===== src/rtl/vga_timing_gen.sv =====
// rtl/vga_timing_gen.sv - VGA raster timing generator (counters, syncs, active video, strobes)
//
// Purpose:
//   Produces horizontal/vertical pixel counters, sync pulses, an active-video
//   flag and line/frame/pixel strobes. Every output is registered and decoded
//   from the next-count values, so hsync, vsync and video_on always describe
//   the hc/vc presented in the same cycle.
//
// Optional feature macro: VGA_TIMING_PIXDIV_EN
//   Defined   - a modulo-CLK_DIV divider gates counter advances; pix_tick
//               pulses once per CLK_DIV clocks.
//   Undefined - counters advance every clock; pix_tick is 1 out of reset.
//
// Ports:
//   clk          in   system clock
//   reset        in   synchronous, active-high reset
//   hc[10:0]     out  horizontal count, 0..H_TOTAL-1
//   vc[10:0]     out  vertical count, 0..V_TOTAL-1
//   hsync        out  horizontal sync, at HSYNC_POL while active
//   vsync        out  vertical sync, at VSYNC_POL while active
//   video_on     out  high inside the visible area
//   line_start   out  one-clk strobe on the first clk presenting hc==0
//   frame_start  out  one-clk strobe on the first clk presenting hc==0, vc==0
//   pix_tick     out  one-clk strobe on the first clk presenting a new (hc,vc)

module vga_timing_gen #(
    parameter int H_ACTIVE  = 1024,
    parameter int H_FP      = 24,
    parameter int H_SYNC    = 136,
    parameter int H_BP      = 160,
    parameter int V_ACTIVE  = 768,
    parameter int V_FP      = 3,
    parameter int V_SYNC    = 6,
    parameter int V_BP      = 29,
    parameter bit HSYNC_POL = 1'b0,
    parameter bit VSYNC_POL = 1'b0,
    parameter int CLK_DIV   = 1
) (
    input  logic        clk,
    input  logic        reset,
    output logic [10:0] hc,
    output logic [10:0] vc,
    output logic        hsync,
    output logic        vsync,
    output logic        video_on,
    output logic        line_start,
    output logic        frame_start,
    output logic        pix_tick
);

    localparam int H_TOTAL = H_ACTIVE + H_FP + H_SYNC + H_BP;
    localparam int V_TOTAL = V_ACTIVE + V_FP + V_SYNC + V_BP;

    // 12-bit decode constants so comparisons against the 11-bit counts are
    // width-matched and a full 2048 total cannot overflow.
    localparam logic [10:0] H_LAST   = 11'(H_TOTAL - 1);
    localparam logic [10:0] V_LAST   = 11'(V_TOTAL - 1);
    localparam logic [11:0] H_ACT    = 12'(H_ACTIVE);
    localparam logic [11:0] V_ACT    = 12'(V_ACTIVE);
    localparam logic [11:0] HS_START = 12'(H_ACTIVE + H_FP);
    localparam logic [11:0] HS_END   = 12'(H_ACTIVE + H_FP + H_SYNC);
    localparam logic [11:0] VS_START = 12'(V_ACTIVE + V_FP);
    localparam logic [11:0] VS_END   = 12'(V_ACTIVE + V_FP + V_SYNC);

    generate
        if (H_TOTAL > 2048) begin : g_h_total_chk
            $error("vga_timing_gen: H_TOTAL exceeds 2048");
        end
        if (V_TOTAL > 2048) begin : g_v_total_chk
            $error("vga_timing_gen: V_TOTAL exceeds 2048");
        end
        if (CLK_DIV < 1) begin : g_clk_div_chk
            $error("vga_timing_gen: CLK_DIV must be at least 1");
        end
    endgenerate

    logic adv;

`ifdef VGA_TIMING_PIXDIV_EN
    localparam int DIV_W = (CLK_DIV > 1) ? $clog2(CLK_DIV) : 1;
    localparam logic [DIV_W-1:0] DIV_LAST = DIV_W'(CLK_DIV - 1);

    logic [DIV_W-1:0] div_q;
    logic [DIV_W-1:0] div_d;

    // Advance on the last phase of the divider; with CLK_DIV=1 the count
    // stays at 0 and every clock advances.
    always_comb begin
        adv   = (div_q == DIV_LAST);
        div_d = adv ? '0 : div_q + 1'b1;
    end

    always_ff @(posedge clk) begin
        if (reset) begin
            div_q <= '0;
        end else begin
            div_q <= div_d;
        end
    end
`else
    assign adv = 1'b1;
`endif

    logic [10:0] hc_q, hc_d;
    logic [10:0] vc_q, vc_d;
    logic        hsync_q, hsync_d;
    logic        vsync_q, vsync_d;
    logic        video_on_q, video_on_d;
    logic        line_start_q, line_start_d;
    logic        frame_start_q, frame_start_d;
    logic        pix_tick_q, pix_tick_d;
    logic        in_hs;
    logic        in_vs;

    always_comb begin
        hc_d = hc_q;
        vc_d = vc_q;
        if (adv) begin
            if (hc_q == H_LAST) begin
                hc_d = '0;
                vc_d = (vc_q == V_LAST) ? '0 : vc_q + 11'd1;
            end else begin
                hc_d = hc_q + 11'd1;
            end
        end

        // Decode from the next counts so the registered flags line up with
        // the registered counts.
        in_hs         = ({1'b0, hc_d} >= HS_START) && ({1'b0, hc_d} < HS_END);
        in_vs         = ({1'b0, vc_d} >= VS_START) && ({1'b0, vc_d} < VS_END);
        hsync_d       = in_hs ? HSYNC_POL : ~HSYNC_POL;
        vsync_d       = in_vs ? VSYNC_POL : ~VSYNC_POL;
        video_on_d    = ({1'b0, hc_d} < H_ACT) && ({1'b0, vc_d} < V_ACT);
        pix_tick_d    = adv;
        line_start_d  = adv && (hc_d == 11'd0);
        frame_start_d = adv && (hc_d == 11'd0) && (vc_d == 11'd0);
    end

    // Reset parks the counters on the last position so the first advance
    // wraps to (0,0) and fires all strobes together.
    always_ff @(posedge clk) begin
        if (reset) begin
            hc_q          <= H_LAST;
            vc_q          <= V_LAST;
            hsync_q       <= ~HSYNC_POL;
            vsync_q       <= ~VSYNC_POL;
            video_on_q    <= 1'b0;
            line_start_q  <= 1'b0;
            frame_start_q <= 1'b0;
            pix_tick_q    <= 1'b0;
        end else begin
            hc_q          <= hc_d;
            vc_q          <= vc_d;
            hsync_q       <= hsync_d;
            vsync_q       <= vsync_d;
            video_on_q    <= video_on_d;
            line_start_q  <= line_start_d;
            frame_start_q <= frame_start_d;
            pix_tick_q    <= pix_tick_d;
        end
    end

    assign hc          = hc_q;
    assign vc          = vc_q;
    assign hsync       = hsync_q;
    assign vsync       = vsync_q;
    assign video_on    = video_on_q;
    assign line_start  = line_start_q;
    assign frame_start = frame_start_q;
    assign pix_tick    = pix_tick_q;

endmodule


===== config.mk =====
export PLATFORM = asap7
export DESIGN_NAME = vga_timing_gen
export DESIGN_NICKNAME = d
export VERILOG_FILES = /design/src/rtl/vga_timing_gen.sv
export SDC_FILE = /design/constraint.sdc
export NUM_CORES = 1
export LEC_CHECK = 0
export BUFFER_PORTS_ARGS = -buffer_cell BUFx4_ASAP7_75t_R
export CAP_MARGIN = 25
export CORE_ASPECT_RATIO = 1.75
export CORE_UTILIZATION = 57
export CORNER = BC
export CTS_CLUSTER_DIAMETER = 30
export DETAILED_ROUTE_END_ITERATION = 6
export GPL_TIMING_DRIVEN = 0
export PLACE_DENSITY = 0.86
export SYNTH_ARGS = -nofsm -noshare
export SYNTH_HDL_FRONTEND = slang
export SYNTH_SLANG_ARGS = --single-unit

===== constraint.sdc =====
# times in ps, capacitances in fF
create_clock -name clk -period 300 [get_ports clk]
set_input_delay 60 -clock clk [delete_from_list [all_inputs] [get_ports clk]]
set_output_delay 60 -clock clk [all_outputs]
set_load 5 [all_outputs]

[Yosys cells after proc, flatten, opt, wreduce, memory -nomap -nowiden]
Cells that the tools add are included.
Storage, ports and cells
  register bits: 28
  input port bits: 2
  output and inout bits: 28
  word-level logic and storage cells: 30
Operators by class
  add/subtract/negate cells: 2
  $lt $le $gt $ge: 6
  equality and inequality tests: 2
  mux-type cells: 6
  reductions and logical operators: 6
Operators with widths (count)
  $mux 11: 3
  $add 11x1->11 const B: 2
  $logic_not 11->1: 2
  $lt 11x10->1 const B: 2
  $lt 11x11->1 const B: 2
  $eq 11x10->1 const B: 1
  $eq 11x11->1 const B: 1
  $ge 11x10->1 const B: 1
  $ge 11x11->1 const B: 1
  $logic_and 1x1->1: 4
  $mux 1: 3

[Longest topological paths before layout]
Gate-level depths: netlist of the first run.
  word-level depth: 6
  gate-level depth with buffers: 8

[Worst setup path after synthesis of the first run]
OpenSTA, ideal clock, no wires.
  path type: reg2reg
  start point: register hc_q[8], in the netlist hc[8]
  end point: register frame_start_q, in the netlist frame_start
  setup time: 15.4 ps
  data arrival time: 231.3 ps
  slack: 53.2 ps
  stages on the path, launching flop included: 9
  path buffers: 2
  clock period less this slack: 246.8 ps
  cells stage by stage: DFFHQNx1 -> BUFx2 -> INVx1 -> AND5x1 -> AND4x1 -> BUFx2 -> OA211x2 -> OA211x2 -> AND5x2
Between the ends
  cells in the longest elaborated chain, start to end: 4
  elaborated cells between the ends (all ways): 7
RTL lines
  start: declaration: RTL line 104  | logic [10:0] hc_q, hc_d;
  start signal: assignment: RTL line 143  | hc_q <= H_LAST;
  start signal: assignment: RTL line 152  | hc_q <= hc_d;
  $add 11x1->11 or $eq 11x11->1 (tied branches): RTL line 123, 119
  $mux 11: RTL line 119  | if (hc_q == H_LAST) begin
  $logic_not 11->1: RTL line 136  | frame_start_d = adv && (hc_d == 11'd0) && (vc_d == 11'd0);
  $logic_and 1x1->1 (*): RTL line 136
  end signal: assignment: RTL line 158  | frame_start_q <= frame_start_d;
  end: declaration: RTL line 110  | logic frame_start_q, frame_start_d;
Every way passes the cells marked *; elsewhere a longest branch is shown, timed or not.
A chain may end at the register's enable or synchronous reset.

[Worst setup path in the final report of the first run]
  start point: register hc_q[4], in the netlist hc[4]
  end point: register frame_start_q, in the netlist frame_start
Same word-level chain as after synthesis.

==> results of run 1 <==
-- cell usage in the layout (no fill, tap or decap) --
cell      count
AOI21x1       2
AOI211x1      1
AND4x2        2
OR2x2         3
OR4x1         8
XNOR2x2      12
NAND3x1       3
INVx1        30
OR3x1         8
BUFx6f        2
BUFx4        29
NOR3x1        2
OA21x2        2
AND2x2       10
AND5x2        1
NOR2x1        6
AO32x1        1
AO221x1       1
BUFx4f        1
AND3x1        8
OR4x2         2
NAND2x1      10
AO21x1       16
OR3x2         1
OAI21x1       4
XNOR2x1       1
OA211x2       2
AND5x1        3
BUFx3         3
BUFx2        10
AND4x1        3
OR5x1         9
OR3x4         1
DFFHQNx1     28
-- metal layers --
metal  wire length, um  share of wire  vias to the layer above  global-route usage
M1                   -              -                      725                   -
M2                 153           0.32                      970              0.1492
M3                 268           0.57                       90              0.1944
M4                  31          0.066                       21             0.02072
M5                  18          0.038                        0             0.03246
M6                   0              0                        0                   0
M7                   0              0                        -                   0
-- critical path, delay by kind of cell, from the launching register on --
kind / cells / cell delay [ps]
flops: 1 / 53
compound gates: 2 / 45
buf+inv: 2 / 42
simple gates: 4 / 111
-- stage by stage --
stage	power (uW)	worst slack, ps
after global routing	524.1	31.94
after detailed placement	449.2	41.85
after floorplan	397.7	53.25
final	511.7	37.87
after global placement	448.2	42.36
after CTS	510.1	40.30
-- state kept, by name, summed over array words and instances, names as in the netlist --
register,flops
frame_start,1
line_start,1
video_on,1
hsync,1
pix_tick,1
hc,11
vsync,1
vc,11
-- logic make-up after synthesis --
| group | after synthesis | share of synthesized area |
|---|---|---|
| simple gates | 80 | 0.3458 |
| buf+inv | 42 | 0.09957 |
| compound gates | 29 | 0.1246 |
| flops | 28 | 0.3421 |
| xor+xnor | 13 | 0.08797 |
-- power breakdown --
group / internal [uW] / switching (uW)
logic: 120 / 137
registers: 171 / 17.1
clock network: 21.8 / 44.4
total: 314 / 198
-- final cells by class --
class	instances	area, um2	share of cell area
Timing Repair Buffer	29	2.960	0.1022
Multi-Input combinational cell	122	13.33	0.4600
Inverter	30	1.312	0.04529
Clock buffer	4	0.3353	0.01158
Tap cell	62	1.808	0.06241
Sequential cell	28	8.165	0.2818
Buffer	12	1.064	0.03674
-- worst paths after layout --
| check | start | end | slack, ps | cells past startpoint |
|---|---|---|---|---|
| setup / recovery | hc[4]$_SDFF_PP1_ | frame_start$_SDFF_PP0_ | 38 | 8 |
| hold reg to reg | vc[9]$_SDFF_PP1_ | vsync$_SDFF_PP1_ | 53 | 2 |
| setup reg to reg | hc[4]$_SDFF_PP1_ | frame_start$_SDFF_PP0_ | 38 | 8 |
| hold / removal | reset | hc[9]$_SDFF_PP0_ | 52 | 3 |
==> flow_metrics.py, run 1 <==
metrics = {
    "drt": {
        "wirelength_um": 472,
        "antenna_left": 0,
        "route.detailed.drc": 0,
        "num_vias": 1806,
        "drtIter0Drc": 37,
        "wl_per_cell_um": 1.645,
        "vias_per_cell": 6.293,
        "firstDrtPassIters": 3,
    },
    "synthesis": {
        "async_reset_ff_frac": 0,
        "synth.largest_area_cell": "DFFHQNx1",
        "synth.most_common_cell": "INVx1",
        "synth_nets": 194,
        "ys_types": 32,
        "syn_area_um2": 23.87,
        "ys.flop_type": "DFFHQNx1",
        "ys.warnings.count": 1,
        "synthTopCellsByCount": "INVx1 (30), DFFHQNx1 (28), AO21x1 (16), XNOR2x2 (12)",
        "synth-seq-cells": 28,
        "yosysSeqAreaShare": 0.3421,
        "synth.area.top_cells": "DFFHQNx1 (34%), XNOR2x2 (8.1%), AO21x1 (5.9%)",
        "synth_top_area_frac": 0.3421,
        "synth_area_per_cell_um2": 0.1243,
        "synthCells": 192,
    },
    "clocking": {
        "htreeDepth": 1,
        "cts_buffers": 3,
        "cts_sinks": 28,
        "hold_buffers": 0,
        "cts_root_buf": "BUFx2",
        "insertion_delay_ps": 40,
        "postCtsSetupBuffers": 0,
        "cts_tree": "done",
        "clockBufferDepth": 2,
        "cts-resized-gates": 0,
        "path_clk_slew_ps": 36,
    },
    "setup_path": {
        "cp-start-kind": "register",
        "crit_chain": "OR5x1 > BUFx3 > NOR2x1 > AND4x1 > BUFx2 > OA211x2 > OA211x2 > AND5x2",
        "path_common_cell": "OA211x2",
        "setup.worst_path.class": "reg2reg",
        "cpMaxStageDelayCell": "DFFHQNx1",
        "arrival_ps": 293,
        "critPathMaxFanout": 7,
        "end_kind": "register",
        "required_ps": 331,
        "cp_slowest_stage_delay_ps": 53,
    },
    "finish": {
        "nFillCells": 227,
        "stdcell_area_um2": 28.97,
        "drive_gt1_frac": 0.3600,
        "nNetsFinal": 228,
        "syn_to_final_growth_pct": 21.38,
        "diodes": 0,
        "stdcell_count": 287,
        "post-route-util": 0.7122,
    },
    "placement": {
        "hpwl_um": 376.9,
        "dp_cells": 283,
        "port_buffers": 29,
        "dpl_cell_area_um2": 28.64,
        "routabilityCongestion": 0.5527,
    },
    "timing": {
        "maxSlewViolCount": 0,
        "slew_headroom": 0.8607,
        "post-route-min-period_ps": 262.1,
        "rsz0062_at_grt": "false",
        "max_freq_ghz": 3.815,
        "fin_crit_sh": 0.8738,
        "timing.hold.ws_ps": 52.16,
        "hold_violations": 0,
        "final.setup.tns_ps": 0,
        "worstMarginPinSlew_ps": 44.58,
        "skew_ps": 3.648,
        "finalSetupViolations": 0,
    },
    "pwr": {
        "powerDensity_nw_per_um2": 17660,
        "leakage_uw": 0.02044,
        "ir_worst_vdd_v": 0.004305,
    },
    "worst_hold_path": {
        "hp-class": "in2reg",
    },
    "grt": {
        "grt_pass1_wl_um": 790,
        "grt_pass1_vias": 1791,
        "grt_max_degree": 16,
        "grt_remaining_overflow": 0,
        "grt_usage": 0.08271,
    },
    "run": {
        "drv_cap": 0,
    },
    "die": {
        "start_util": 0.5867,
        "die_h_um": 10.56,
        "io_pins": 30,
        "die-width_um": 6.891,
        "row_count": 31,
        "die-area_um2": 72.76,
        "core_area_um2": 40.68,
    },
    "status": {
        "status": "completed",
    },
}
Power figures use the tool's default switching activity.
==> run 2: changes to the inputs <==
--- a/config.mk
+++ b/config.mk
@@ -5,15 +5,18 @@
 export SDC_FILE = /design/constraint.sdc
 export NUM_CORES = 1
 export LEC_CHECK = 0
+export ABC_AREA = 0
 export BUFFER_PORTS_ARGS = -buffer_cell BUFx4_ASAP7_75t_R
 export CAP_MARGIN = 25
+export CELL_PAD_IN_SITES_DETAIL_PLACEMENT = 0
+export CELL_PAD_IN_SITES_GLOBAL_PLACEMENT = 2
 export CORE_ASPECT_RATIO = 1.75
-export CORE_UTILIZATION = 57
+export CORE_UTILIZATION = 36
 export CORNER = BC
 export CTS_CLUSTER_DIAMETER = 30
 export DETAILED_ROUTE_END_ITERATION = 6
 export GPL_TIMING_DRIVEN = 0
-export PLACE_DENSITY = 0.86
+export PLACE_DENSITY = 0.84
 export SYNTH_ARGS = -nofsm -noshare
 export SYNTH_HDL_FRONTEND = slang
 export SYNTH_SLANG_ARGS = --single-unit
==> flow_metrics.py, run 2 (synthesis results as in run 1) <==
metrics = {
    "status": {
        "status": "completed",
    },
    "grt": {
        "grt_max_degree": 15,
        "grt_pass1_vias": 1656,
        "grt_remaining_overflow": 0,
        "grt_usage": 0.06016,
        "grt_pass1_wl_um": 784,
    },
    "placement": {
        "port_buffers": 29,
        "hpwl_um": 398.7,
        "routabilityCongestion": 0.5432,
    },
    "timing": {
        "finalSetupViolations": 0,
        "hold_violations": 0,
        "max_freq_ghz": 3.781,
        "rsz0062_at_grt": "false",
        "final.setup.tns_ps": 0,
        "fin_crit_sh": 0.8815,
        "post-route-min-period_ps": 264.5,
        "skew_ps": 3.545,
        "slew_headroom": 0.8458,
        "worstMarginPinSlew_ps": 49.33,
        "maxSlewViolCount": 0,
        "timing.hold.ws_ps": 52.08,
    },
    "finish": {
        "seq_area_um2": 8.165,
        "multi_input_area_um2": 13.33,
        "layout_commonest_cell": "INVx1",
        "diodes": 0,
        "layout_common_cells": "INVx1 (30), BUFx4 (29), DFFHQNx1 (28), AO21x1 (16), XNOR2x2 (12)",
        "nNetsFinal": 228,
        "drive_gt1_frac": 0.3571,
        "nFillCells": 362,
        "syn_to_final_growth_pct": 22.85,
    },
    "setup_path": {
        "required_ps": 329,
        "critPathMaxFanout": 7,
        "end_kind": "register",
        "arrival_ps": 294,
        "setup.worst_path.class": "reg2reg",
        "cp-start-kind": "register",
    },
    "worst_hold_path": {
        "hp-class": "reg2reg",
    },
    "pwr": {
        "powerDensity_nw_per_um2": 17070,
        "leakage_uw": 0.02035,
        "ir_worst_vdd_v": 0.002633,
    },
    "clocking": {
        "cts_tree": "done",
        "htreeDepth": 1,
        "hold_buffers": 0,
        "cts_root_buf": "BUFx2",
        "cts-resized-gates": 0,
        "clockBufferDepth": 2,
        "postCtsSetupBuffers": 0,
        "path_clk_slew_ps": 33,
        "cts_buffers": 3,
        "cts_sinks": 28,
        "insertion_delay_ps": 38,
    },
    "die": {
        "core_area_um2": 64.25,
        "die-width_um": 8.155,
        "die-area_um2": 104.1,
        "die_h_um": 12.77,
        "row_count": 39,
        "start_util": 0.3714,
        "io_pins": 30,
    },
    "drt": {
        "vias_per_cell": 5.762,
        "num_vias": 1740,
        "antenna_left": 0,
        "firstDrtPassIters": 3,
        "route.detailed.drc": 0,
        "wl_per_cell_um": 1.682,
        "wirelength_um": 508,
        "drtIter0Drc": 51,
    },
    "run": {
        "drv_cap": 0,
    },
}
run 2: cell types whose count changed in the layout (fill, tap and decap cells not counted):
cell / before / now
BUFx4f: 1 / 0
run 2: path summary, 6_finish.rpt:
kind                     from                     end  slack [ps]  cells after the start
min          vc[9]$_SDFF_PP1_        vsync$_SDFF_PP1_          52                      2
max          hc[4]$_SDFF_PP1_  frame_start$_SDFF_PP0_          36                      8
min reg2reg  vc[9]$_SDFF_PP1_        vsync$_SDFF_PP1_          52                      2
max reg2reg  hc[4]$_SDFF_PP1_  frame_start$_SDFF_PP0_          36                      8
run 2: layer usage:
metal  track usage  vias up  wire, um
M1               -      724         -
M2          0.1075      936       181
M3          0.1469       62       286
M4         0.01624       18        30
M5         0.01737        0        11
M6               0        0         0
M7               0        -         0
run 2: metrics by stage:
stage                     setup slack, ps  instances  cell area [um2]    util  total power, uW
after CTS                           37.47        302            29.32  0.4563            503.1
final                               35.55        302            29.32  0.4563            500.4
after floorplan                     53.25        192            23.87       -            397.7
after global placement              39.43        299            29.10  0.4529            451.2
after global routing                29.61        302            29.32  0.4563            515.8
after detailed placement            38.57        299            29.10  0.4529            451.2
run 2: where the power goes:
group,switching [uW],leakage (uW),total (uW),internal (uW)
Sequential,17.4,0.00412,189,171
Clock,41.1,0.000130,54.9,13.8
Combinational,136,0.0161,257,120
Total,195,0.0203,500,306
run 2: cell type report:
type / count / share of cell area
inverters: 30 / 0.04475
multi-input cells: 122 / 0.4545
well taps: 78 / 0.07757
clock buffers: 3 / 0.007459
repair buffers: 29 / 0.1009
plain buffers: 12 / 0.03630
flip-flops and latches: 28 / 0.2785
run 2: worst max-delay path, stage by stage, from the launching register on:
cell      delay, ps
DFFHQNx1         54
OR5x1            36
BUFx3            19
NOR2x1           23
AND4x1           26
BUFx2            23
OA211x2          23
OA211x2          23
AND5x2           27
==> run 3: changes to the inputs <==
--- a/config.mk
+++ b/config.mk
@@ -11,6 +11,7 @@
 export CELL_PAD_IN_SITES_DETAIL_PLACEMENT = 0
 export CELL_PAD_IN_SITES_GLOBAL_PLACEMENT = 2
 export CORE_ASPECT_RATIO = 1.75
+export CORE_MARGIN = 2
 export CORE_UTILIZATION = 36
 export CORNER = BC
 export CTS_CLUSTER_DIAMETER = 30
==> flow_metrics.py, run 3 (synthesis results as in run 1) <==
metrics = {
    "clocking": {
        "postCtsSetupBuffers": 0,
        "cts_tree": "done",
        "cts_buffers": 3,
        "cts_root_buf": "BUFx2",
        "path_clk_slew_ps": 36,
        "cts_sinks": 28,
        "insertion_delay_ps": 39,
        "clockBufferDepth": 2,
        "cts-resized-gates": 0,
        "hold_buffers": 0,
        "htreeDepth": 1,
    },
    "setup_path": {
        "cp.depth": 8,
        "crit_chain": "OR5x1 > BUFx3 > OR2x2 > BUFx2 > OR5x1 > NOR2x1 > OA211x2 > AND5x2",
        "reg2reg_depth": 8,
        "cp_slowest_stage_delay_ps": 53,
        "path_common_cell": "OR5x1",
        "worst-path-buf-inv": 2,
        "required_ps": 331,
        "critPathMaxFanout": 10,
        "worst-r2r-setup-slack_ps": 37,
        "r2r-end": "frame_start$_SDFF_PP0_",
        "cp-endpoint": "frame_start$_SDFF_PP0_",
        "end_kind": "register",
        "arrival_ps": 293,
        "cpMaxStageDelayCell": "DFFHQNx1",
        "cp_top_family": "simple AND/OR/NAND/NOR gates",
        "r2r-start": "hc[4]$_SDFF_PP1_",
        "cp-startpoint": "hc[4]$_SDFF_PP1_",
        "cp-start-kind": "register",
        "setup.worst_path.class": "reg2reg",
    },
    "status": {
        "status": "completed",
    },
    "placement": {
        "dpl_cell_area_um2": 29.10,
        "hpwl_um": 429.7,
        "dp_cells": 299,
        "dp_slack_ps": 39.07,
        "routabilityCongestion": 0.5280,
        "port_buffers": 29,
    },
    "die": {
        "start_util": 0.3714,
        "row_count": 39,
        "core_area_um2": 64.25,
        "die-width_um": 10.16,
        "io_pins": 30,
        "die_h_um": 14.77,
        "die-area_um2": 150.0,
    },
    "grt": {
        "grt_remaining_overflow": 0,
        "grt_max_degree": 16,
        "grt_pass1_wl_um": 846,
        "grt_usage": 0.04531,
        "grt_pass1_vias": 1655,
    },
    "finish": {
        "layout_common_cells": "INVx1 (30), BUFx4 (29), DFFHQNx1 (28), AO21x1 (16), XNOR2x2 (12)",
        "stdcell_count": 303,
        "post-route-util": 0.4581,
        "stdcell_area_um2": 29.44,
        "diodes": 0,
        "nFillCells": 370,
        "drive_gt1_frac": 0.3600,
        "nNetsFinal": 228,
        "layout_commonest_cell": "INVx1",
        "syn_to_final_growth_pct": 23.34,
    },
    "drt": {
        "vias_per_cell": 5.703,
        "wl_per_cell_um": 1.762,
        "route.detailed.drc": 0,
        "wirelength_um": 534,
        "firstDrtPassIters": 3,
        "drtIter0Drc": 12,
        "num_vias": 1728,
        "antenna_left": 0,
    },
    "timing": {
        "fin_crit_sh": 0.8759,
        "slew_headroom": 0.8463,
        "hold_violations": 0,
        "finalSetupViolations": 0,
        "post-route-min-period_ps": 262.8,
        "rsz0062_at_grt": "false",
        "skew_ps": 3.580,
        "max_freq_ghz": 3.806,
        "fin_ws_ps": 37.23,
        "final.setup.tns_ps": 0,
        "worstMarginPinSlew_ps": 49.19,
        "maxSlewViolCount": 0,
    },
    "worst_hold_path": {
        "hold_start": "reset",
        "hp-class": "in2reg",
    },
    "run": {
        "drv_cap": 0,
    },
    "pwr": {
        "leakage_uw": 0.02044,
        "powerDensity_nw_per_um2": 17370,
        "ir_worst_vdd_v": 0.002857,
    },
}
## run 3: changes by cell type in the layout (fill, tap and decap cells not counted), sizes merged
cell  delta
BUF      +1
## run 3: worst min-delay path by stage
stage	slack [ps]	endpoint	depth (start not counted)
global route	51	vsync$_SDFF_PP1_	4
CTS	51	hc[7]$_SDFF_PP0_	3
detailed placement	51	vsync$_SDFF_PP1_	2
floorplan	46	vsync$_SDFF_PP1_	2
global placement	51	vsync$_SDFF_PP1_	2
finish	50	hc[9]$_SDFF_PP0_	3
## run 3: stage by stage
step                      total power (uW)  hold WS (ps)
after floorplan                      397.7         45.53
after global placement               452.4         50.78
after detailed placement             452.2         51.02
after CTS                            514.5         51.02
after global routing                 529.8         51.37
final                                511.4         50.33
## run 3: area by class of cell
| cell class | instances | area [um2] | share of cell area |
|---|---|---|---|
| multi-input cells | 122 | 13.33 | 0.4527 |
| flip-flops and latches | 28 | 8.165 | 0.2774 |
| repair buffers | 29 | 2.960 | 0.1005 |
| well taps | 78 | 2.274 | 0.07727 |
| inverters | 30 | 1.312 | 0.04458 |
| plain buffers | 12 | 1.064 | 0.03616 |
| clock buffers | 4 | 0.3353 | 0.01139 |
## run 3: worst min-delay path: stages
cell	delay, ps
BUFx4	15
INVx1	13
AND3x1	15
## run 3: per-layer routing
layer	GRT usage	vias to the layer above	wire length, um
M5	0.01575	0	16
M7	0	-	0
M4	0.01652	18	36
M6	0	0	0
M1	-	726	-
M2	0.08564	924	189
M3	0.1006	60	291
## run 3: power breakdown
| group | total, uW | leakage [uW] | internal, uW | switching, uW |
|---|---|---|---|---|
| Clock | 66.4 | 0.000217 | 21.8 | 44.6 |
| Sequential | 189 | 0.00412 | 171 | 17.2 |
| Combinational | 256 | 0.0161 | 120 | 136 |
| Total | 511 | 0.0204 | 314 | 198 |
